This design was run with a modified .lib file in place of the original IHP SG13G2 PDK's. Gate delays, capacitances and power were changed (see the excerpt below), so these are not the results of the original IHP SG13G2. The PDK's .lef, .gds and wire RC files are unchanged.

### src/rtl/button_debouncer.sv
// Single-button debouncer: two-flop synchronizer, self-generated slow sample
// tick, press/release qualification over STABLE_TICKS agreeing samples and a
// long-press detector. Pulses are registered and last one clk_in cycle.
//
// state        | meaning
// -------------|-------------------------------------------------------------
// IDLE         | released, waiting for a first pressed sample
// PRESS_WAIT   | counting consecutive pressed samples toward acceptance
// PRESSED      | accepted press, counting hold samples toward LONG_TICKS
// LONG         | long press reported, hold counter frozen
// RELEASE_WAIT | counting consecutive released samples toward acceptance
module button_debouncer #(
  parameter int TICK_DIV     = 250000,
  parameter int STABLE_TICKS = 4,
  parameter int LONG_TICKS   = 600,
  parameter bit ACTIVE_LOW   = 1'b1
) (
  input  logic clk_in,
  input  logic rst_n,
  input  logic btn_raw,
  output logic btn_level,
  output logic press_pulse,
  output logic long_pulse,
  output logic release_pulse,
  output logic sample_tick
);

  localparam int TW = $clog2(TICK_DIV);
  localparam int SW = $clog2(STABLE_TICKS + 1);
  localparam int HW = $clog2(LONG_TICKS + 1);

  localparam logic [TW-1:0] TICK_LAST  = TW'(TICK_DIV - 1);
  localparam logic [SW-1:0] STABLE_MAX = SW'(STABLE_TICKS);
  localparam logic [SW-1:0] STABLE_ONE = SW'(1);
  localparam logic [HW-1:0] HOLD_MAX   = HW'(LONG_TICKS);
  localparam logic          PIN_IDLE   = ACTIVE_LOW;

  typedef enum logic [2:0] {
    IDLE,
    PRESS_WAIT,
    PRESSED,
    LONG,
    RELEASE_WAIT
  } state_t;

  state_t        state;
  logic [1:0]    sync_q;
  logic          btn_s;
  logic [TW-1:0] tick_cnt;
  logic [SW-1:0] stable_cnt;
  logic [SW-1:0] stable_inc;
  logic [HW-1:0] hold_cnt;
  logic [HW-1:0] hold_inc;
  logic          long_flag;

  // Two-flop synchronizer, parked at the idle pin level during reset.
  always_ff @(posedge clk_in or negedge rst_n) begin
    if (!rst_n) begin
      sync_q <= {2{PIN_IDLE}};
    end else begin
      sync_q <= {sync_q[0], btn_raw};
    end
  end

  assign btn_s = ACTIVE_LOW ? ~sync_q[1] : sync_q[1];

  // Free-running sample divider; the tick is the terminal count itself.
  always_ff @(posedge clk_in or negedge rst_n) begin
    if (!rst_n) begin
      tick_cnt <= '0;
    end else if (sample_tick) begin
      tick_cnt <= '0;
    end else begin
      tick_cnt <= tick_cnt + TW'(1);
    end
  end

  assign sample_tick = (tick_cnt == TICK_LAST);
  assign stable_inc  = stable_cnt + SW'(1);
  assign hold_inc    = hold_cnt + HW'(1);

  // Debounce FSM; only advances on sample ticks, pulses clear every cycle.
  always_ff @(posedge clk_in or negedge rst_n) begin
    if (!rst_n) begin
      state         <= IDLE;
      stable_cnt    <= '0;
      hold_cnt      <= '0;
      long_flag     <= 1'b0;
      btn_level     <= 1'b0;
      press_pulse   <= 1'b0;
      long_pulse    <= 1'b0;
      release_pulse <= 1'b0;
    end else begin
      press_pulse   <= 1'b0;
      long_pulse    <= 1'b0;
      release_pulse <= 1'b0;
      if (sample_tick) begin
        case (state)
          IDLE: begin
            if (btn_s) begin
              stable_cnt <= STABLE_ONE;
              if (STABLE_MAX == STABLE_ONE) begin
                state       <= PRESSED;
                hold_cnt    <= '0;
                long_flag   <= 1'b0;
                press_pulse <= 1'b1;
                btn_level   <= 1'b1;
              end else begin
                state <= PRESS_WAIT;
              end
            end
          end
          PRESS_WAIT: begin
            if (btn_s) begin
              stable_cnt <= stable_inc;
              if (stable_inc == STABLE_MAX) begin
                state       <= PRESSED;
                hold_cnt    <= '0;
                long_flag   <= 1'b0;
                press_pulse <= 1'b1;
                btn_level   <= 1'b1;
              end
            end else begin
              state      <= IDLE;
              stable_cnt <= '0;
            end
          end
          PRESSED, LONG: begin
            if (btn_s) begin
              // Hold only advances in PRESSED and saturates at HOLD_MAX.
              if (state == PRESSED && hold_cnt != HOLD_MAX) begin
                hold_cnt <= hold_inc;
                if (hold_inc == HOLD_MAX) begin
                  state      <= LONG;
                  long_flag  <= 1'b1;
                  long_pulse <= 1'b1;
                end
              end
            end else begin
              stable_cnt <= STABLE_ONE;
              if (STABLE_MAX == STABLE_ONE) begin
                state         <= IDLE;
                release_pulse <= 1'b1;
                btn_level     <= 1'b0;
              end else begin
                state <= RELEASE_WAIT;
              end
            end
          end
          RELEASE_WAIT: begin
            if (btn_s) begin
              // A bounce resumes the hold without restarting the long count.
              state <= long_flag ? LONG : PRESSED;
            end else begin
              stable_cnt <= stable_inc;
              if (stable_inc == STABLE_MAX) begin
                state         <= IDLE;
                release_pulse <= 1'b1;
                btn_level     <= 1'b0;
              end
            end
          end
          default: begin
            state <= IDLE;
          end
        endcase
      end
    end
  end

endmodule
### config.mk
export PLATFORM = ihp-sg13g2
export DESIGN_NAME = button_debouncer
export DESIGN_NICKNAME = d
export VERILOG_FILES = /design/src/rtl/button_debouncer.sv
export SDC_FILE = /design/constraint.sdc
export NUM_CORES = 1
export LEC_CHECK = 0
export ABC_AREA = 1
export BUFFER_PORTS_ARGS = -buffer_cell sg13g2_buf_1
export CAP_MARGIN = 30
export CORE_MARGIN = 25
export CORE_UTILIZATION = 55
export DETAILED_ROUTE_END_ITERATION = 7
export LIB_FILES = /design/modified/sg13g2_stdcell_typ_1p20V_25C.lib
export PLACE_DENSITY = 0.8
export SYNTH_ARGS = -nofsm -noshare
export SYNTH_HDL_FRONTEND = slang
export SYNTH_SLANG_ARGS = --single-unit
### constraint.sdc
create_clock -name clk_in -period 1.2 [get_ports clk_in]
set_input_delay 0.24 -clock clk_in [delete_from_list [all_inputs] [get_ports clk_in]]
set_output_delay 0.24 -clock clk_in [all_outputs]
set_load 0.02 [all_outputs]
### ihp-sg13g2_excerpts/config.mk
# Some lines of ihp-sg13g2/config.mk
# A value set with ?= is a default, which the design's own settings replace.
export DONT_USE_CELLS += \
sg13g2_lgcp_1 \
sg13g2_sighold \
sg13g2_slgcp_1 \
sg13g2_dfrbp_2
export IO_PLACER_V ?= Metal2
export IO_PLACER_H ?= Metal3
export CORE_MARGIN ?= 17.5
export PLACE_DENSITY ?= 0.65
export MIN_ROUTING_LAYER    ?= Metal2
export MAX_ROUTING_LAYER    ?= Metal5
### ihp-sg13g2_excerpts/tech.lef
# Some lines of ihp-sg13g2/lef/sg13g2_tech.lef
LAYER Metal2
  TYPE ROUTING ;
  DIRECTION VERTICAL ;
  PITCH 0.48 ;
  WIDTH 0.20 ;
END Metal2
LAYER Metal3
  TYPE ROUTING ;
  DIRECTION HORIZONTAL ;
  PITCH 0.42 ;
  WIDTH 0.20 ;
END Metal3
LAYER Metal4
  TYPE ROUTING ;
  DIRECTION VERTICAL ;
  PITCH 0.48 ;
  WIDTH 0.20 ;
END Metal4
LAYER Metal5
  TYPE ROUTING ;
  DIRECTION HORIZONTAL ;
  PITCH 0.42 ;
  WIDTH 0.20 ;
END Metal5
# Some lines of ihp-sg13g2/lef/sg13g2_stdcell.lef
SITE CoreSite
  CLASS CORE ;
  SIZE 0.48 BY 3.78 ;
END CoreSite
### ihp-sg13g2_excerpts/setRC.tcl
# Some lines of ihp-sg13g2/setRC.tcl
# kohm/um and pF/um, for estimates until the routed wires are extracted.
set_layer_rc -layer Metal2 -resistance 2.53519E-03 -capacitance 1.69121E-04
set_layer_rc -layer Metal3 -resistance 1.54329E-03 -capacitance 1.82832E-04
set_layer_rc -layer Metal4 -resistance 6.31424E-04 -capacitance 1.66454E-04
set_layer_rc -layer Metal5 -resistance 6.84051E-04 -capacitance 8.57431E-05
set_wire_rc -signal -resistance 2.07259E-03 -capacitance 1.73072E-04
set_wire_rc -clock -resistance 2.48603E-03 -capacitance 1.44812E-04
### ihp-sg13g2_excerpts/modified/cells.lib
/* modified .lib: these are not the original PDK's values */
/* Excerpt of the modified library that the flow read. Cells: for some kinds of gate, the type with
   the most total area after synthesis of the first run. Some cells of the worst setup path after
   synthesis of the first run are included. Delay tables are given for some arcs of that path, cut
   to the rows and columns near its slews and loads. The other tables are samples, cut to their
   first index points. Other cells, attributes and tables are omitted. */
/* /design/modified/sg13g2_stdcell_typ_1p20V_25C.lib (modified) */
library (sg13g2_stdcell_typ_1p20V_25C) {
  delay_model : table_lookup;
  capacitive_load_unit (1,pf);
  leakage_power_unit : "1pW";
  time_unit : "1ns";
  voltage_unit : "1V";
  input_threshold_pct_fall : 50;
  input_threshold_pct_rise : 50;
  nom_voltage : 1.2;
  output_threshold_pct_fall : 50;
  output_threshold_pct_rise : 50;
  slew_lower_threshold_pct_fall : 20;
  slew_lower_threshold_pct_rise : 20;
  slew_upper_threshold_pct_fall : 80;
  slew_upper_threshold_pct_rise : 80;
  power_lut_template (POWER_7x7ds1) {
    variable_1 : input_transition_time;
    variable_2 : total_output_net_capacitance;
  }
  lu_table_template (TIMING_DELAY_7x7ds1) {
    variable_1 : input_net_transition;
    variable_2 : total_output_net_capacitance;
  }
  power_lut_template (passive_POWER_7x1ds1) {
    variable_1 : input_transition_time;
  }
  cell (sg13g2_a21oi_1) {
    area : 9.072;
    cell_leakage_power : 157.978;
    pin (Y) {
      direction : "output";
      function : "!((A1*A2)+B1)";
      timing () {
        related_pin : "A1";
        timing_sense : negative_unate;
        timing_type : combinational;
        cell_rise (TIMING_DELAY_7x7ds1) {
          index_1 ("0.0186, 0.0966, 0.174");
          index_2 ("0.001, 0.0234");
          values ( \
            "0.0511321, 0.194786", \
            "0.0791861, 0.230167", \
            "0.0945429, 0.259913" \
          );
        }
      }
    }
    pin (A1) {
      direction : "input";
      capacitance : 0.00340573;
    }
    pin (A2) {
      direction : "input";
      capacitance : 0.00344592;
    }
    pin (B1) {
      direction : "input";
      capacitance : 0.00325247;
    }
  }
  cell (sg13g2_and2_1) {
    area : 9.072;
    cell_leakage_power : 207.791;
    pin (X) {
      direction : "output";
      function : "(A*B)";
      timing () {
        related_pin : "A";
        timing_sense : positive_unate;
        timing_type : combinational;
        cell_rise (TIMING_DELAY_7x7ds1) {
          index_1 ("0.0186, 0.0966");
          index_2 ("0.001, 0.0234, 0.039");
          values ( \
            "0.0510491, 0.104013, 0.137664", \
            "0.0758351, 0.129549, 0.163141" \
          );
        }
      }
    }
    pin (A) {
      direction : "input";
      capacitance : 0.00279682;
    }
    pin (B) {
      direction : "input";
      capacitance : 0.00278973;
    }
  }
  cell (sg13g2_buf_2) {
    area : 9.072;
    cell_leakage_power : 223.3;
    pin (X) {
      direction : "output";
      function : "A";
      timing () {
        related_pin : "A";
        timing_sense : positive_unate;
        timing_type : combinational;
        cell_rise (TIMING_DELAY_7x7ds1) {
          index_1 ("0.0186, 0.0966");
          index_2 ("0.001, 0.0468, 0.078");
          values ( \
            "0.0515828, 0.116106, 0.15637", \
            "0.0860277, 0.151545, 0.191765" \
          );
        }
      }
    }
    pin (A) {
      direction : "input";
      capacitance : 0.00240972;
    }
  }
  cell (sg13g2_dfrbpq_1) {
    area : 48.9888;
    cell_leakage_power : 755.564;
    pin (Q) {
      direction : "output";
      function : "IQ";
      timing () {
        related_pin : "CLK";
        timing_sense : non_unate;
        timing_type : rising_edge;
        cell_rise (TIMING_DELAY_7x7ds1) {
          index_1 ("0.0186, 0.0966, 0.174");
          index_2 ("0.001, 0.0234");
          values ( \
            "0.148496, 0.210478", \
            "0.184189, 0.246717", \
            "0.208574, 0.270987" \
          );
        }
      }
    }
    pin (CLK) {
      direction : "input";
      capacitance : 0.00285277;
      internal_power () {
        rise_power (passive_POWER_7x1ds1) {
          index_1 ("0.0186, 0.0966, 0.174");
          values ( \
            "0.0149132, 0.0143917, 0.0144273" \
          );
        }
      }
    }
    pin (D) {
      direction : "input";
      capacitance : 0.00146221;
    }
    pin (RESET_B) {
      direction : "input";
      capacitance : 0.00523926;
    }
    ff (IQ,IQN) {
      clear : "RESET_B'";
      clocked_on : "CLK";
      next_state : "D";
    }
  }
  cell (sg13g2_inv_1) {
    area : 5.4432;
    cell_leakage_power : 47.8824;
    pin (Y) {
      direction : "output";
      function : "!(A)";
      timing () {
        related_pin : "A";
        timing_sense : negative_unate;
        timing_type : combinational;
        cell_rise (TIMING_DELAY_7x7ds1) {
          index_1 ("0.0186, 0.0966");
          index_2 ("0.001, 0.0234, 0.039");
          values ( \
            "0.0193308, 0.0798031, 0.120449", \
            "0.0374434, 0.119736, 0.162001" \
          );
        }
      }
      internal_power () {
        related_pin : "A";
        rise_power (POWER_7x7ds1) {
          index_1 ("0.0186, 0.0966, 0.174");
          index_2 ("0.001, 0.0234");
          values ( \
            "0.00156392, 0.00201111", \
            "0.00156346, 0.00176218", \
            "0.00175244, 0.0017048" \
          );
        }
      }
    }
    pin (A) {
      direction : "input";
      capacitance : 0.00237998;
    }
  }
  cell (sg13g2_nand2_1) {
    area : 7.2576;
    cell_leakage_power : 64.184;
    pin (Y) {
      direction : "output";
      function : "!(A*B)";
    }
    pin (A) {
      direction : "input";
      capacitance : 0.00314566;
    }
    pin (B) {
      direction : "input";
      capacitance : 0.00324615;
    }
  }
  cell (sg13g2_nand2_2) {
    area : 10.8864;
    pin (Y) {
      direction : "output";
      function : "!(A*B)";
      timing () {
        related_pin : "A";
        timing_sense : negative_unate;
        timing_type : combinational;
        cell_fall (TIMING_DELAY_7x7ds1) {
          index_1 ("0.0186, 0.0966, 0.174, 0.3294");
          index_2 ("0.001, 0.0468, 0.078");
          values ( \
            "0.0266486, 0.123348, 0.187186", \
            "0.0467176, 0.16309, 0.227703", \
            "0.058041, 0.197609, 0.266187", \
            "0.0732821, 0.25192, 0.332088" \
          );
        }
      }
    }
    pin (A) {
      direction : "input";
      capacitance : 0.00609487;
    }
    pin (B) {
      direction : "input";
      capacitance : 0.00622731;
    }
  }
  cell (sg13g2_nor2_1) {
    area : 7.2576;
    cell_leakage_power : 117.751;
    pin (Y) {
      direction : "output";
      function : "!(A+B)";
      timing () {
        related_pin : "B";
        timing_sense : negative_unate;
        timing_type : combinational;
        cell_fall (TIMING_DELAY_7x7ds1) {
          index_1 ("0.0186, 0.0966, 0.174");
          index_2 ("0.001, 0.0234");
          values ( \
            "0.016454, 0.0553055", \
            "0.0323974, 0.0898357", \
            "0.0409077, 0.115618" \
          );
        }
      }
      internal_power () {
        related_pin : "B";
        rise_power (POWER_7x7ds1) {
          index_1 ("0.0186, 0.0966, 0.174");
          index_2 ("0.001, 0.0234, 0.039");
          values ( \
            "0.00218997, 0.00259958, 0.00260204", \
            "0.00210819, 0.00235125, 0.00238608", \
            "0.00225926, 0.00232957, 0.00234823" \
          );
        }
      }
    }
    pin (A) {
      direction : "input";
      capacitance : 0.00285824;
    }
    pin (B) {
      direction : "input";
      capacitance : 0.00274392;
    }
  }
  cell (sg13g2_nor3_1) {
    area : 9.072;
    pin (Y) {
      direction : "output";
      function : "!(A+B+C)";
      timing () {
        related_pin : "C";
        timing_sense : negative_unate;
        timing_type : combinational;
        cell_rise (TIMING_DELAY_7x7ds1) {
          index_1 ("0.0186, 0.0966");
          index_2 ("0.001, 0.0234, 0.039");
          values ( \
            "0.0412275, 0.191927, 0.294388", \
            "0.059946, 0.21399, 0.316852" \
          );
        }
      }
    }
    pin (A) {
      direction : "input";
      capacitance : 0.00283032;
    }
    pin (B) {
      direction : "input";
      capacitance : 0.00284092;
    }
    pin (C) {
      direction : "input";
      capacitance : 0.00272483;
    }
  }
  cell (sg13g2_nor3_2) {
    area : 16.3296;
    pin (Y) {
      direction : "output";
      function : "!(A+B+C)";
      timing () {
        related_pin : "C";
        timing_sense : negative_unate;
        timing_type : combinational;
        cell_rise (TIMING_DELAY_7x7ds1) {
          index_1 ("0.0186, 0.0966");
          index_2 ("0.001, 0.0468");
          values ( \
            "0.0347234, 0.190144", \
            "0.0521455, 0.212129" \
          );
        }
      }
    }
    pin (A) {
      direction : "input";
      capacitance : 0.00541411;
    }
    pin (B) {
      direction : "input";
      capacitance : 0.00540669;
    }
    pin (C) {
      direction : "input";
      capacitance : 0.00523754;
    }
  }
  cell (sg13g2_nor4_2) {
    area : 21.7728;
    pin (Y) {
      direction : "output";
      function : "!(A+B+C+D)";
      timing () {
        related_pin : "D";
        timing_sense : negative_unate;
        timing_type : combinational;
        cell_rise (TIMING_DELAY_7x7ds1) {
          index_1 ("0.0186, 0.0966");
          index_2 ("0.001, 0.0468");
          values ( \
            "0.0466994, 0.254935", \
            "0.0649029, 0.274148" \
          );
        }
      }
    }
    pin (A) {
      direction : "input";
      capacitance : 0.00541335;
    }
    pin (B) {
      direction : "input";
      capacitance : 0.00537413;
    }
    pin (C) {
      direction : "input";
      capacitance : 0.00533174;
    }
    pin (D) {
      direction : "input";
      capacitance : 0.00520193;
    }
  }
  cell (sg13g2_o21ai_1) {
    area : 9.072;
    cell_leakage_power : 115.242;
    pin (Y) {
      direction : "output";
      function : "!((A1+A2)*B1)";
      timing () {
        related_pin : "A1";
        timing_sense : negative_unate;
        timing_type : combinational;
        cell_rise (TIMING_DELAY_7x7ds1) {
          index_1 ("0.0186, 0.0966");
          index_2 ("0.001, 0.0234");
          values ( \
            "0.0601573, 0.201264", \
            "0.0858135, 0.230429" \
          );
        }
      }
    }
    pin (A1) {
      direction : "input";
      capacitance : 0.00340527;
    }
    pin (A2) {
      direction : "input";
      capacitance : 0.00337401;
    }
    pin (B1) {
      direction : "input";
      capacitance : 0.00324173;
    }
  }
  cell (sg13g2_or4_1) {
    area : 14.5152;
    cell_leakage_power : 100.528;
    pin (X) {
      direction : "output";
      function : "(A+B+C+D)";
      timing () {
        related_pin : "A";
        timing_sense : positive_unate;
        timing_type : combinational;
        cell_rise (TIMING_DELAY_7x7ds1) {
          index_1 ("0.0186, 0.0966, 0.174");
          index_2 ("0.001, 0.0234, 0.039");
          values ( \
            "0.048636, 0.0987775, 0.130591", \
            "0.0796536, 0.129685, 0.161509", \
            "0.101087, 0.152008, 0.183716" \
          );
        }
      }
    }
    pin (A) {
      direction : "input";
      capacitance : 0.00238082;
    }
    pin (B) {
      direction : "input";
      capacitance : 0.00229738;
    }
    pin (C) {
      direction : "input";
      capacitance : 0.00226724;
    }
    pin (D) {
      direction : "input";
      capacitance : 0.00219171;
    }
  }
  cell (sg13g2_xnor2_1) {
    area : 14.5152;
    cell_leakage_power : 186.976;
    pin (Y) {
      direction : "output";
      function : "!(A^B)";
      timing () {
        related_pin : "A";
        timing_sense : non_unate;
        timing_type : combinational;
        cell_rise (TIMING_DELAY_7x7ds1) {
          index_1 ("0.0186, 0.0966");
          index_2 ("0.001, 0.0234, 0.039");
          values ( \
            "0.0467806, 0.160317, 0.237658", \
            "0.0704665, 0.187981, 0.265636" \
          );
        }
      }
    }
    pin (A) {
      direction : "input";
      capacitance : 0.00528448;
    }
    pin (B) {
      direction : "input";
      capacitance : 0.00478301;
    }
  }
}
# results with the modified .lib
# == Use of the excerpt's cells after synthesis of the first run ==
# synth_cell_usage
lib_cell,count,area_um2
dfrbpq_1,41,2008.5
nor2_1,50,362.9
inv_1,57,310.3
nor3_1,17,154.2
a21oi_1,14,127.0
xnor2_1,8,116.1
nand2_1,13,94.3
nand2_2,6,65.3
nor3_2,4,65.3
nor4_2,3,65.3
o21ai_1,7,63.5
and2_1,2,18.1
buf_2,2,18.1
or4_1,1,14.5
types not in the excerpt (12),40,415.3
all cells,265,3899.0

# == Slew, load and delay along the worst setup path after synthesis of the first run ==
# No wires, ideal clock.
# synth_launch
path_kind,flip-flop to flip-flop
launch_clock_arrival_ns,0.0000
# synth_arcs
lib_cell,arc,edge_in_out,input_slew_ns,load_cap_pF,cell_delay_ns,out_arrival_ns
dfrbpq_1,CLK->Q,rise->rise,0.0000,0.0141,0.1761,0.1761
nand2_2,A->Y,rise->fall,0.0640,0.0125,0.0654,0.2415
nor4_2,D->Y,fall->rise,0.0539,0.0139,0.1137,0.3552
nand2_2,A->Y,rise->fall,0.1338,0.0148,0.0905,0.4457
nor4_2,D->Y,fall->rise,0.0707,0.0118,0.1083,0.5540
nand2_2,A->Y,rise->fall,0.1226,0.0121,0.0807,0.6347
nor4_2,D->Y,fall->rise,0.0622,0.0138,0.1154,0.7501
nand2_2,A->Y,rise->fall,0.1340,0.0182,0.1001,0.8502
nor3_2,C->Y,fall->rise,0.0796,0.0056,0.0645,0.9146
nor2_1,B->Y,rise->fall,0.0607,0.0026,0.0286,0.9433
nor3_1,C->Y,fall->rise,0.0188,0.0014,0.0443,0.9876
# synth_capture
arrival_time_ns,0.9876
required_time_ns,1.0820
path_slack_ns,0.0944

# results with the modified .lib
==> results of run 1 <==
-- metal layers --
metal / vias to the layer above / track usage [%] / routed length [um]
Metal4: 0 / 0 / 185
Metal2: 750 / 10.67 / 3135
Metal1: 982 / - / -
Metal5: - / 0 / 0
Metal3: 46 / 7.310 / 2577
-- critical path, cell delays in order (launching register included) --
cell	delay [ps]
sg13g2_dfrbpq_2	180
sg13g2_nand2_2	60
sg13g2_nor2_2	60
sg13g2_nand3_1	90
sg13g2_nand2b_2	160
sg13g2_nor3_2	130
sg13g2_nand2_2	60
sg13g2_xor2_1	100
sg13g2_buf_1	90
sg13g2_buf_1	80
sg13g2_nor3_1	100
-- power by group --
group	internal, W	switching, W
clock	0.000542	0.000313
sequential	0.00248	0.00000192
combinational	0.00000632	0.0000202
-- cell usage in the layout, fill, tap and decap left out, types with 2 or more instances in the layout --
cell type and n:
sg13g2_dfrbpq_1 33, sg13g2_nor3_1 14, sg13g2_buf_2 3, sg13g2_nor3_2 7, sg13g2_xor2_1 3, sg13g2_nor2_2 12
sg13g2_a21oi_1 9, sg13g2_dfrbpq_2 8, sg13g2_nor2b_1 4, sg13g2_nand2_1 9, sg13g2_buf_8 4, sg13g2_nand3_1 6
sg13g2_nor4_2 5, sg13g2_a22oi_1 4, sg13g2_o21ai_1 7, sg13g2_nor4_1 6, sg13g2_nand2_2 10, sg13g2_and2_1 2
sg13g2_xnor2_1 8, sg13g2_nor2_1 43, sg13g2_buf_4 16, sg13g2_inv_1 51, sg13g2_a21oi_2 5, sg13g2_nand2b_1 3
sg13g2_buf_1 39, sg13g2_inv_2 9
-- metrics by stage --
step                      utilization (%)  hold WS (ps)  instance area, um^2  std cells
after floorplan                         -         174.3                 3899        265
after global placement              62.04         175.0                 4113        294
after detailed placement            62.04         180.3                 4113        294
after CTS                           65.96         129.9                 4373        310
after global routing                70.20         121.7                 4654        325
final                               70.20         136.7                 4654        325
-- layout make-up --
class | count | share of cell area [%]
Sequential cell | 41 | 43.47
Inverter | 60 | 7.368
Multi-Input combinational cell | 162 | 35.48
Timing Repair Buffer | 46 | 8.694
Clock buffer | 16 | 4.990
-- synth_stat cells, drive strengths merged (2+ instances only) --
cell	count
a21oi	14
a22oi	4
and2	2
buf	2
dfrbpq	41
inv	60
nand2	19
nand2b	4
nand3	6
nor2	55
nor2b	4
nor3	21
nor4	11
o21ai	7
xnor2	8
xor2	3
-- logic make-up after synthesis --
| logic type | after synthesis | synth area share (%) |
|---|---|---|
| flops | 41 | 51.51 |
| buf+inv | 62 | 8.981 |
| compound gates | 25 | 5.999 |
| simple gates | 126 | 29.41 |
| xor+xnor | 11 | 4.095 |
-- path summary, 6_finish.rpt --
check	end	slack, ps
max reg2reg	long_pulse	-40
min reg2reg	sync_q[1]	190
max	long_pulse	-40
min	sync_q[0]	140
max in group asynchronous	tick_cnt[15]	570
min in group asynchronous	hold_cnt[4]	340
-- sequential cells by signal (all words and copies together) (netlist names) --
name	count
tick_cnt	18
stable_cnt	3
long_flag	1
sync_q	2
long_pulse	1
state	3
btn_level	1
release_pulse	1
press_pulse	1
hold_cnt	10
-- timing repair --
action	CTS	global route
hold buffers	0	0
pin swaps	1	19
endpoints found under the setup margin	3	21
setup buffers	0	15
gates resized for setup	5	39
==> out/summary.md, run 1 <==
The flow ran to the end, but the final reports show violations. The checks that failed: negative setup slack. STA classifies the critical path startpoint as a flip-flop.

For the least setup slack across all paths after layout, the log shows -36.48 ps. The vertical die dimension was 134.2 um. The synthesized netlist net count came out at 268.

After floorplanning, the core was sized to cover 0.006630 mm^2. The tree is rooted in a sg13g2_buf_4. The post-CTS clock slew at the launch and capture registers of the worst setup and hold paths is 40 ps, and the count of unique library cells instantiated by Yosys is 26. TritonCTS built the clock tree.

For the count of TritonRoute iterations in the first routing pass, the log shows 4. Worst ir drop on vdd: 4383 uV. Endpoint class of the critical path: a flip-flop. The predominant post-synthesis flop cell is sg13g2_dfrbpq_1. The tools report the last weighted congestion value of the routability-driven placer as 0.4772. The worst hold path startpoint is btn_raw.

After synthesis, the mean cell area works out to 14.71 um^2. Most area-hungry cell type in the Yosys netlist: sg13g2_dfrbpq_1. Counting instances, the worst hold path has a depth of 2. The logs give 1310 ps for the critical path data arrival time and 8 for the top-level I/O count. The worst register-to-register path begins at hold_cnt[0]. The top-area cell type share of the netlist area was 51.51%.

Entering global routing, the biggest net connects 9 pins. The first-pass GRT wire length is 8848 um, and the horizontal die dimension is 134.2 um. The final count of hold timing violations came out at 0. Sequential cells were found to cover 51.51% of the synthesized design area. In the post-synthesis netlist, the biggest area contributors are sg13g2_dfrbpq_1, sg13g2_nor2_1, sg13g2_inv_1, sg13g2_nor3_1, sg13g2_a21oi_1. The layout overhead on the synthesized area came out at 19.36%. Type of the worst min-delay path: in -> reg.

The transition time at the pin with the least slew margin is 228.1 ps, and the detailed placement HPWL is 4189 um. The worst setup path category was reg -> reg. The average wire length per cell after detail routing is 18.14 um, and the post-layout total power is 0.003361 W. Max-cap violations in this run came to 0. After layout, the minimum clock period comes to 1236 ps. The number of slew-limit violations in the final report was 0.

After detailed routing, the number of remaining DRC violations is 0. The logs give 1270 ps for the critical path data required time and 316 for the number of fillers in the final layout. The number of antenna diodes in the final layout is 0.

Setup repair after global routing could not meet its margin everywhere. The tools report the max-fanout violation count as 0. The floorplan step defined a die boundary enclosing 0.01801 mm^2. The share of post-route cells with drive strength above 1 was 24.62%. For the source-to-sink clock delay at the later pin of the worst-skew pair, the log shows 200 ps. The logs give 81 for the iteration-0 DRC count of the detailed router and 0 for the number of antenna violations at the first check in global routing. For this block, the via count after detailed routing is 1778.

Dividing the final minimum period by the clock period gives 103.0%. The detail-routed via count per cell is 5.471, and the power density relative to cell area is 722.1 mW/mm^2. The run gives 90.90% as the worst slew slack as a fraction of its limit. The number of buffers added on ports works out to 7.

The sequential cells in the finished layout cover a total of 0.002023 mm^2. The tools report the effective utilization at floorplan as 58.81%. For this floorplan the total number of well-tap instances is 0.

The number of buffers inserted during clock tree synthesis was 9. The detail route stage leaves a number of antenna-violating nets equal to 0. The total of warnings raised by yosys was 1; the critical-path maximum fanout was 4. The tree built by TritonCTS fans out to 41 sinks. Prior to clock tree synthesis, the placed netlist has a worst setup slack of -6.078 ps. Across every metal layer, demand over resource in global routing totals 4.403%. The final-layout setup total negative slack was -55.33 ps; the number of nets in the layout was 323.

The run gives 3 as the CTS H-tree depth. The worst register-to-register path has a depth of 10. Row generation in the floorplan step produced 21 rows. For this block, the routed nets add up to 5897 um of wire.

Number of global-route vias before repair: 1674. Setup violations remaining at the end of the flow were counted as 3. Between clock sinks in the finished design, the worst skew comes to 5.991 ps. Based on the critical path, the design can be clocked at up to 808.7 MHz. The total global routing overflow came out at 0. The logs give 265 for the number of instances in the synthesized netlist and 145.0 nW for the leakage power.

The tools report the start point of the critical path as hold_cnt[0]. The longest clock path from root to sink contains 2 buffers. Summing all multi-input logic gate instances after layout gives 0.001651 mm^2. In this run, synthesis produced a sequential element count of 41. The run gives 0.003899 mm^2 as the post-synthesis instance area.
Power figures use the tool's default switching activity.
==> run 2, diff against run 1 <==
CTS_CLUSTER_DIAMETER = 200   (was unset)
SKIP_CTS_REPAIR_TIMING = 1   (was unset)
# results with the modified .lib
==> out/summary.md, run 2 (synthesized netlist as in run 1, its figures left out) <==
The number of buffers inserted during clock tree synthesis was 9 (unchanged); the max-cap check violation count was 0 (unchanged). The first-pass GRT wire length is 8812 um (was 8848 um), and the total instance count after detailed placement is 294 (unchanged). The top-level I/O count was 8 (unchanged); the area of the core region was 0.006630 mm^2 (unchanged).

TritonCTS built the clock tree. The Metal4 layer wire length in the routed design is 185 um (unchanged), and the part of the power in registers is 73.7% (was 73.8%). The run gives 4.386% (was 4.403%) as the total routing usage reported by global routing.

For the internal cell power, the log shows 0.003026 W (about the same). The number of antenna violations at the first check in global routing is 0 (unchanged), and the detailed placement HPWL is 4189 um (unchanged). The proportion of power drawn by the clock network is 25.5% (was 25.4%), and the inserted tap cell count is 0 (unchanged). Max-fanout violation count: 0 (unchanged). The number of buffers added on ports works out to 7 (unchanged). Highest-count cells in the layout ignoring fill and taps: sg13g2_inv_1, sg13g2_buf_1, sg13g2_nor2_1 (was sg13g2_inv_1, sg13g2_nor2_1, sg13g2_buf_1).

The share of post-route cells with drive strength above 1 was 26.61% (was 24.62%); the clock period minus final worst setup slack was 1230 ps (was 1236 ps). The final count of hold timing violations is 0 (unchanged), and the number of slew-limit violations in the final report is 0 (unchanged). The number of fillers in the final layout was 318 (was 316).

The flow ran to the end, but the final reports show violations. The DRC violations left is 0 (unchanged), and the post-CTS clock slew at the launch and capture registers of the worst setup and hold paths is 40 ps (about the same). Horizontal die dimension: 134.2 um (unchanged).

Regs by FF count: tick_cnt (18), hold_cnt (10) (unchanged). The tools report the critical path data arrival time as 1300 ps (was 1310 ps). The layout overhead on the synthesized area was 20.34% (was 19.36%); the number of endpoints failing setup at the final stage was 4 (was 3). The pin count of the biggest net entering global routing was 9 (unchanged). Last weighted congestion value of the routability-driven placer: 0.4772 (unchanged). The number of placement rows was 21 (unchanged); the count of TritonRoute iterations in the first routing pass was 4 (unchanged).

The logs give 70.77% (was 70.20%) for the utilization after layout and 0.0003368 W (was 0.0003349 W) for the switching power. The critical-path maximum fanout is 4 (unchanged). CTS H-tree depth: 3 (unchanged).

The vertical die dimension works out to 134.2 um (unchanged). The routed wire length is 6026 um (was 5897 um), and the antenna violation net count after detailed routing is 0 (unchanged). Violations in the final reports: negative setup slack (unchanged). The transition time at the pin with the least slew margin is 229.1 ps (was 228.1 ps), and the least setup slack across all paths after layout is -30.39 ps (was -36.48 ps). The tools report the number of nets in the layout as 325 (was 323).

The commonest non-fill, non-tap cell in the layout was sg13g2_inv_1 (unchanged). The routed length on Metal2 was 3253 um (was 3135 um). For the clock sink count, the log shows 41 (unchanged). The number of flip-flops in the largest register is 18 (unchanged), and the maximum clock frequency is 812.8 MHz (was 808.7 MHz). The type of the worst min-delay path is in -> reg (unchanged).

The worst setup path category is reg -> reg (unchanged). Setup repair after global routing could not meet its margin everywhere. The tools report the root buffer selected by CTS as sg13g2_buf_4 (unchanged). The switching portion of total power came out at 10.01% (was 9.966%).

Number of global-route vias before repair: 1672 (was 1674). The top register by number of flip-flops is tick_cnt (unchanged). The average wire length per cell after detail routing was 18.43 um (was 18.14 um); the effective utilization at floorplan was 58.81% (unchanged). The antenna diode count came out at 0 (unchanged). The tools report the endpoint class of the critical path as a flip-flop (unchanged).

The leakage power is 143.2 nW (was 145.0 nW). Type of element launching the critical path: a flip-flop (unchanged). The combinational share of power is 0.8% (about the same). Maximum count of clock buffers along a single path: 2 (unchanged).

The detail-routed via count per cell is 5.523 (was 5.471), and the worst slew slack as a fraction of its limit is 90.86% (was 90.90%). Source-to-sink clock delay at the later pin of the worst-skew pair: 200 ps (about the same). The count of placed standard cells in the final layout, fillers left out is 327 (was 325).

For the largest clock skew in the final design, the log shows 5.624 ps (was 5.991 ps). The critical path data required time was 1270 ps (about the same); the sum of Metal3 wire segment lengths after detailed routing was 2586 um (was 2577 um). The tools report the iteration-0 DRC count of the detailed router as 78 (was 81).

The power density relative to cell area is 716.7 mW/mm^2 (was 722.1 mW/mm^2). The run gives -6.078 ps (unchanged) as the worst setup slack before clock tree synthesis. The worst ir drop on vdd came out at 4525 uV (was 4383 uV). The tools report the total global routing overflow as 0 (unchanged). The run gives 0.01801 mm^2 (unchanged) as the die area. The tools report the total number of vias as 1806 (was 1778). The final clock period utilization by the worst path came out at 102.5% (was 103.0%).
-- run 2: critical path, cell delays in order, from the launching register on --
cell	delay, ps
sg13g2_dfrbpq_2	180
sg13g2_nand2_2	60
sg13g2_nor2_2	60
sg13g2_nand3_1	90
sg13g2_nand2b_2	150
sg13g2_nor3_2	130
sg13g2_nand2_2	60
sg13g2_xor2_1	100
sg13g2_buf_1	90
sg13g2_buf_1	80
sg13g2_nor3_1	110
-- run 2: power groups by stage --
stage | registers [W] | clock network, W | logic, W
4_1_cts | 0.00247 | 0.000877 | 0.0000271
3_3_place_gp | 0.00250 | 0 | 0.0000266
3_5_place_dp | 0.00250 | 0 | 0.0000270
5_1_grt | 0.00248 | 0.000939 | 0.0000299
6_report | 0.00248 | 0.000857 | 0.0000268
2_1_floorplan | 0.00250 | 0 | 0.00000191
-- run 2: through the flow --
stage          setup TNS (ps)  power, W  instance area (um^2)  hold slack, ps
6_report               -76.82  0.003363                  4692           135.4
5_1_grt                 -1508  0.003444                  4692           121.7
4_1_cts                -129.1  0.003378                  4345           129.9
3_5_place_dp           -8.273  0.002531                  4113           180.3
3_3_place_gp                0  0.002530                  4113           175.0
2_1_floorplan               0  0.002507                  3899           174.3
-- run 2: cell type report --
cell class	instances	area (um^2)	area share, %
clock buffers	16	232.2	4.950
repair buffers	48	419.1	8.933
flip-flops and latches	41	2023	43.12
inverters	60	344.7	7.347
multi-input cells	162	1673	35.65
-- run 2: path summary, 6_finish.rpt --
kind	startpoint	end	depth (start not counted)	slack, ps
max in group asynchronous	rst_n	tick_cnt[14]	3	570
worst max register to register	hold_cnt[0]	long_pulse	10	-30
worst max-delay path	hold_cnt[0]	long_pulse	10	-30
worst min-delay path	btn_raw	sync_q[0]	2	140
min in group asynchronous	rst_n	tick_cnt[3]	2	340
worst min register to register	sync_q[0]	sync_q[1]	0	190
-- run 2: per-layer routing --
layer   GRT usage [%]  part of all wire (%)
Metal5              0                     0
Metal4              0                   3.1
Metal3          7.310                    43
Metal2          10.59                    54
==> run 3, diff against run 2 <==
CELL_PAD_IN_SITES_DETAIL_PLACEMENT = 1   (was unset)
CELL_PAD_IN_SITES_GLOBAL_PLACEMENT = 1   (was unset)
CORE_UTILIZATION = 48   (was 55)
CTS_CLUSTER_DIAMETER = unset   (was 200)
PLACE_DENSITY = 0.86   (was 0.8)
# results with the modified .lib
==> out/summary.md, run 3 (synthesized netlist as in run 1, its figures left out) <==
The flow ran to the end, but the final reports show violations. Violations in the final reports: negative setup slack (unchanged). For the source-to-sink clock delay at the later pin of the worst-skew pair, the log shows 210 ps (was 200 ps). Number of slew-limit violations in the final report: 0 (unchanged). The worst slew slack as a fraction of its limit is 91.35% (was 90.86%). For the number of endpoints failing setup at the final stage, the log shows 19 (was 4).

For the antenna violation net count after detailed routing, the log shows 0 (unchanged). The tools report the endpoint class of the critical path as a flip-flop (unchanged). The total global routing overflow is 0 (unchanged).

The number of nets in the layout is 340 (was 325), and the final count of hold timing violations is 0 (unchanged). Regs by FF count: tick_cnt (18), hold_cnt (10) (unchanged). Die area: 0.01964 mm^2 (was 0.01801 mm^2). The tools report the Metal4 capacity usage during global routing as 0% (unchanged). The area of the core region is 0.007762 mm^2 (was 0.006630 mm^2), and the number of global-route vias before repair is 1897 (was 1672).

The run gives 7.207% (was 7.310%) as the Metal3 track utilization from global routing. Highest-count cells in the layout ignoring fill and taps: sg13g2_buf_1, sg13g2_inv_1, sg13g2_nor2_1 (was sg13g2_inv_1, sg13g2_buf_1, sg13g2_nor2_1). The run gives 8239 um (was 6026 um) as the routed wire length.

For the Metal2 track utilization from global routing, the log shows 12.67% (was 10.59%). The run gives 62.04% (was 70.77%) as the utilization after layout. The logs give 9 (unchanged) for the number of buffers inserted during clock tree synthesis and 10840 um (was 8812 um) for the first-pass GRT wire length. For the least setup slack across all paths after layout, the log shows -130.2 ps (was -30.39 ps). Final clock period utilization by the worst path: 110.9% (was 102.5%). For the antenna diode count, the log shows 0 (unchanged).

The average wire length per cell after detail routing was 24.09 um (was 18.43 um). The maximum clock frequency was 751.8 MHz (was 812.8 MHz); the pin count of the biggest net entering global routing was 9 (unchanged). The worst setup path category was reg -> reg (unchanged). The tools report the top-level I/O count as 8 (unchanged). Commonest non-fill, non-tap cell in the layout: sg13g2_buf_1 (was sg13g2_inv_1). The layout overhead on the synthesized area was 23.50% (was 20.34%); the inserted tap cell count was 0 (unchanged).

The number of flip-flops in the largest register is 18 (unchanged). The critical path data required time was 1300 ps (was 1270 ps); the total routing usage reported by global routing was 4.807% (was 4.386%). The max-cap check violation count was 0 (unchanged); the number of placement rows was 23 (was 21). The CTS H-tree depth is 3 (unchanged).

The clock period minus final worst setup slack was 1330 ps (was 1230 ps); the share of post-route cells with drive strength above 1 was 23.10% (was 26.61%). The number of buffers added on ports was 7 (unchanged). Critical path data arrival time: 1430 ps (was 1300 ps). For the number of antenna violations at the first check in global routing, the log shows 0 (unchanged). The total instance count after detailed placement is 300 (was 294). The number of cells on the worst reg-to-reg path was 11 (was 10).

The largest clock skew in the final design was 8.239 ps (was 5.624 ps); the detailed placement HPWL was 5022 um (was 4189 um). The effective utilization at floorplan came out at 50.23% (was 58.81%). The depth of the worst hold-timing path works out to 2 (unchanged).

The worst ir drop on vdd came out at 5736 uV (was 4525 uV). The count of TritonRoute iterations in the first routing pass is 4 (unchanged). The detail-routed via count per cell works out to 5.787 (was 5.523). The run gives 342 (was 327) as the count of placed standard cells in the final layout, fillers left out. The post-CTS clock slew at the launch and capture registers of the worst setup and hold paths works out to 50 ps (was 40 ps).

The worst setup slack before clock tree synthesis came out at -30.81 ps (was -6.078 ps). The clock sink count is 41 (unchanged), and the total number of vias is 1979 (was 1806). Setup repair after global routing could not meet its margin everywhere. The tools report the last weighted congestion value of the routability-driven placer as 0.4774 (was 0.4772). The iteration-0 DRC count of the detailed router was 154 (was 78); the DRC violations left was 0 (unchanged). TritonCTS built the clock tree.

The top register by number of flip-flops was tick_cnt (unchanged). Root buffer selected by CTS: sg13g2_buf_4 (unchanged). The type of element launching the critical path is a flip-flop (unchanged). The vertical die dimension works out to 140.1 um (was 134.2 um). The tools report the leakage power as 161.1 nW (was 143.2 nW).

The power density relative to cell area is 703.8 mW/mm^2 (was 716.7 mW/mm^2), and the max-fanout violation count is 0 (unchanged). The horizontal die dimension was 140.1 um (was 134.2 um). Layer carrying the most global-route usage: Metal2 (unchanged).

The critical-path maximum fanout is 6 (was 4), and the maximum count of clock buffers along a single path is 2 (unchanged). The transition time at the pin with the least slew margin came out at 216.9 ps (was 229.1 ps). The type of the worst min-delay path is in -> reg (unchanged).
==> run 3: per-stage QoR <==
stage                     total power (W)  hold WS, ps  cell area, um^2  setup TNS (ps)
after floorplan                  0.002507        174.3             3899               0
after global placement           0.002533        177.5             4169               0
after detailed placement         0.002534        180.0             4169          -95.52
after CTS                        0.003393        117.8             4402          -437.2
after global routing             0.003472        110.2             4815           -3024
final                            0.003389        124.8             4815          -780.3
==> run 3: path summary, 6_finish.rpt <==
check                      slack (ps)          from     endpoint
setup / recovery                 -130  tick_cnt[17]  hold_cnt[4]
hold / removal                    120       btn_raw    sync_q[0]
setup reg to reg                 -130  tick_cnt[17]  hold_cnt[4]
hold reg to reg                   190     sync_q[0]    sync_q[1]
max in group asynchronous         650         rst_n  hold_cnt[8]
min in group asynchronous         280         rst_n  tick_cnt[0]
==> run 3: cell type report <==
class                   instances  area, um^2
multi-input cells             162        1640
inverters                      60       348.4
repair buffers                 63       575.2
clock buffers                  16       232.2
flip-flops and latches         41        2019
fillers                       541        2947
==> run 3: where the power goes <==
part | switching, W | internal [W] | total (W)
combinational | 0.0000212 | 0.00000881 | 0.0000301
clock | 0.000339 | 0.000543 | 0.000882
sequential | 0.00000201 | 0.00248 | 0.00248
==> run 3: critical path, stage by stage, from the launching register on <==
cell and delay [ps]:
sg13g2_dfrbpq_1 210, sg13g2_inv_1 50, sg13g2_nor4_1 110, sg13g2_nand3_1 140, sg13g2_nor2_2 100, sg13g2_nand2_2 90
sg13g2_nor3_2 110, sg13g2_buf_4 130, sg13g2_inv_1 50, sg13g2_nor3_1 90, sg13g2_a21oi_1 80, sg13g2_inv_1 50
==> run 3: routing by layer <==
metal   routed length [um]  part of all wire, %  vias to the layer above
Metal1                   -                    -                     1014
Metal2                4978                   60                      922
Metal3                2999                   36                       41
Metal4                 243                  2.9                        2
Metal5                  16                 0.19                        -
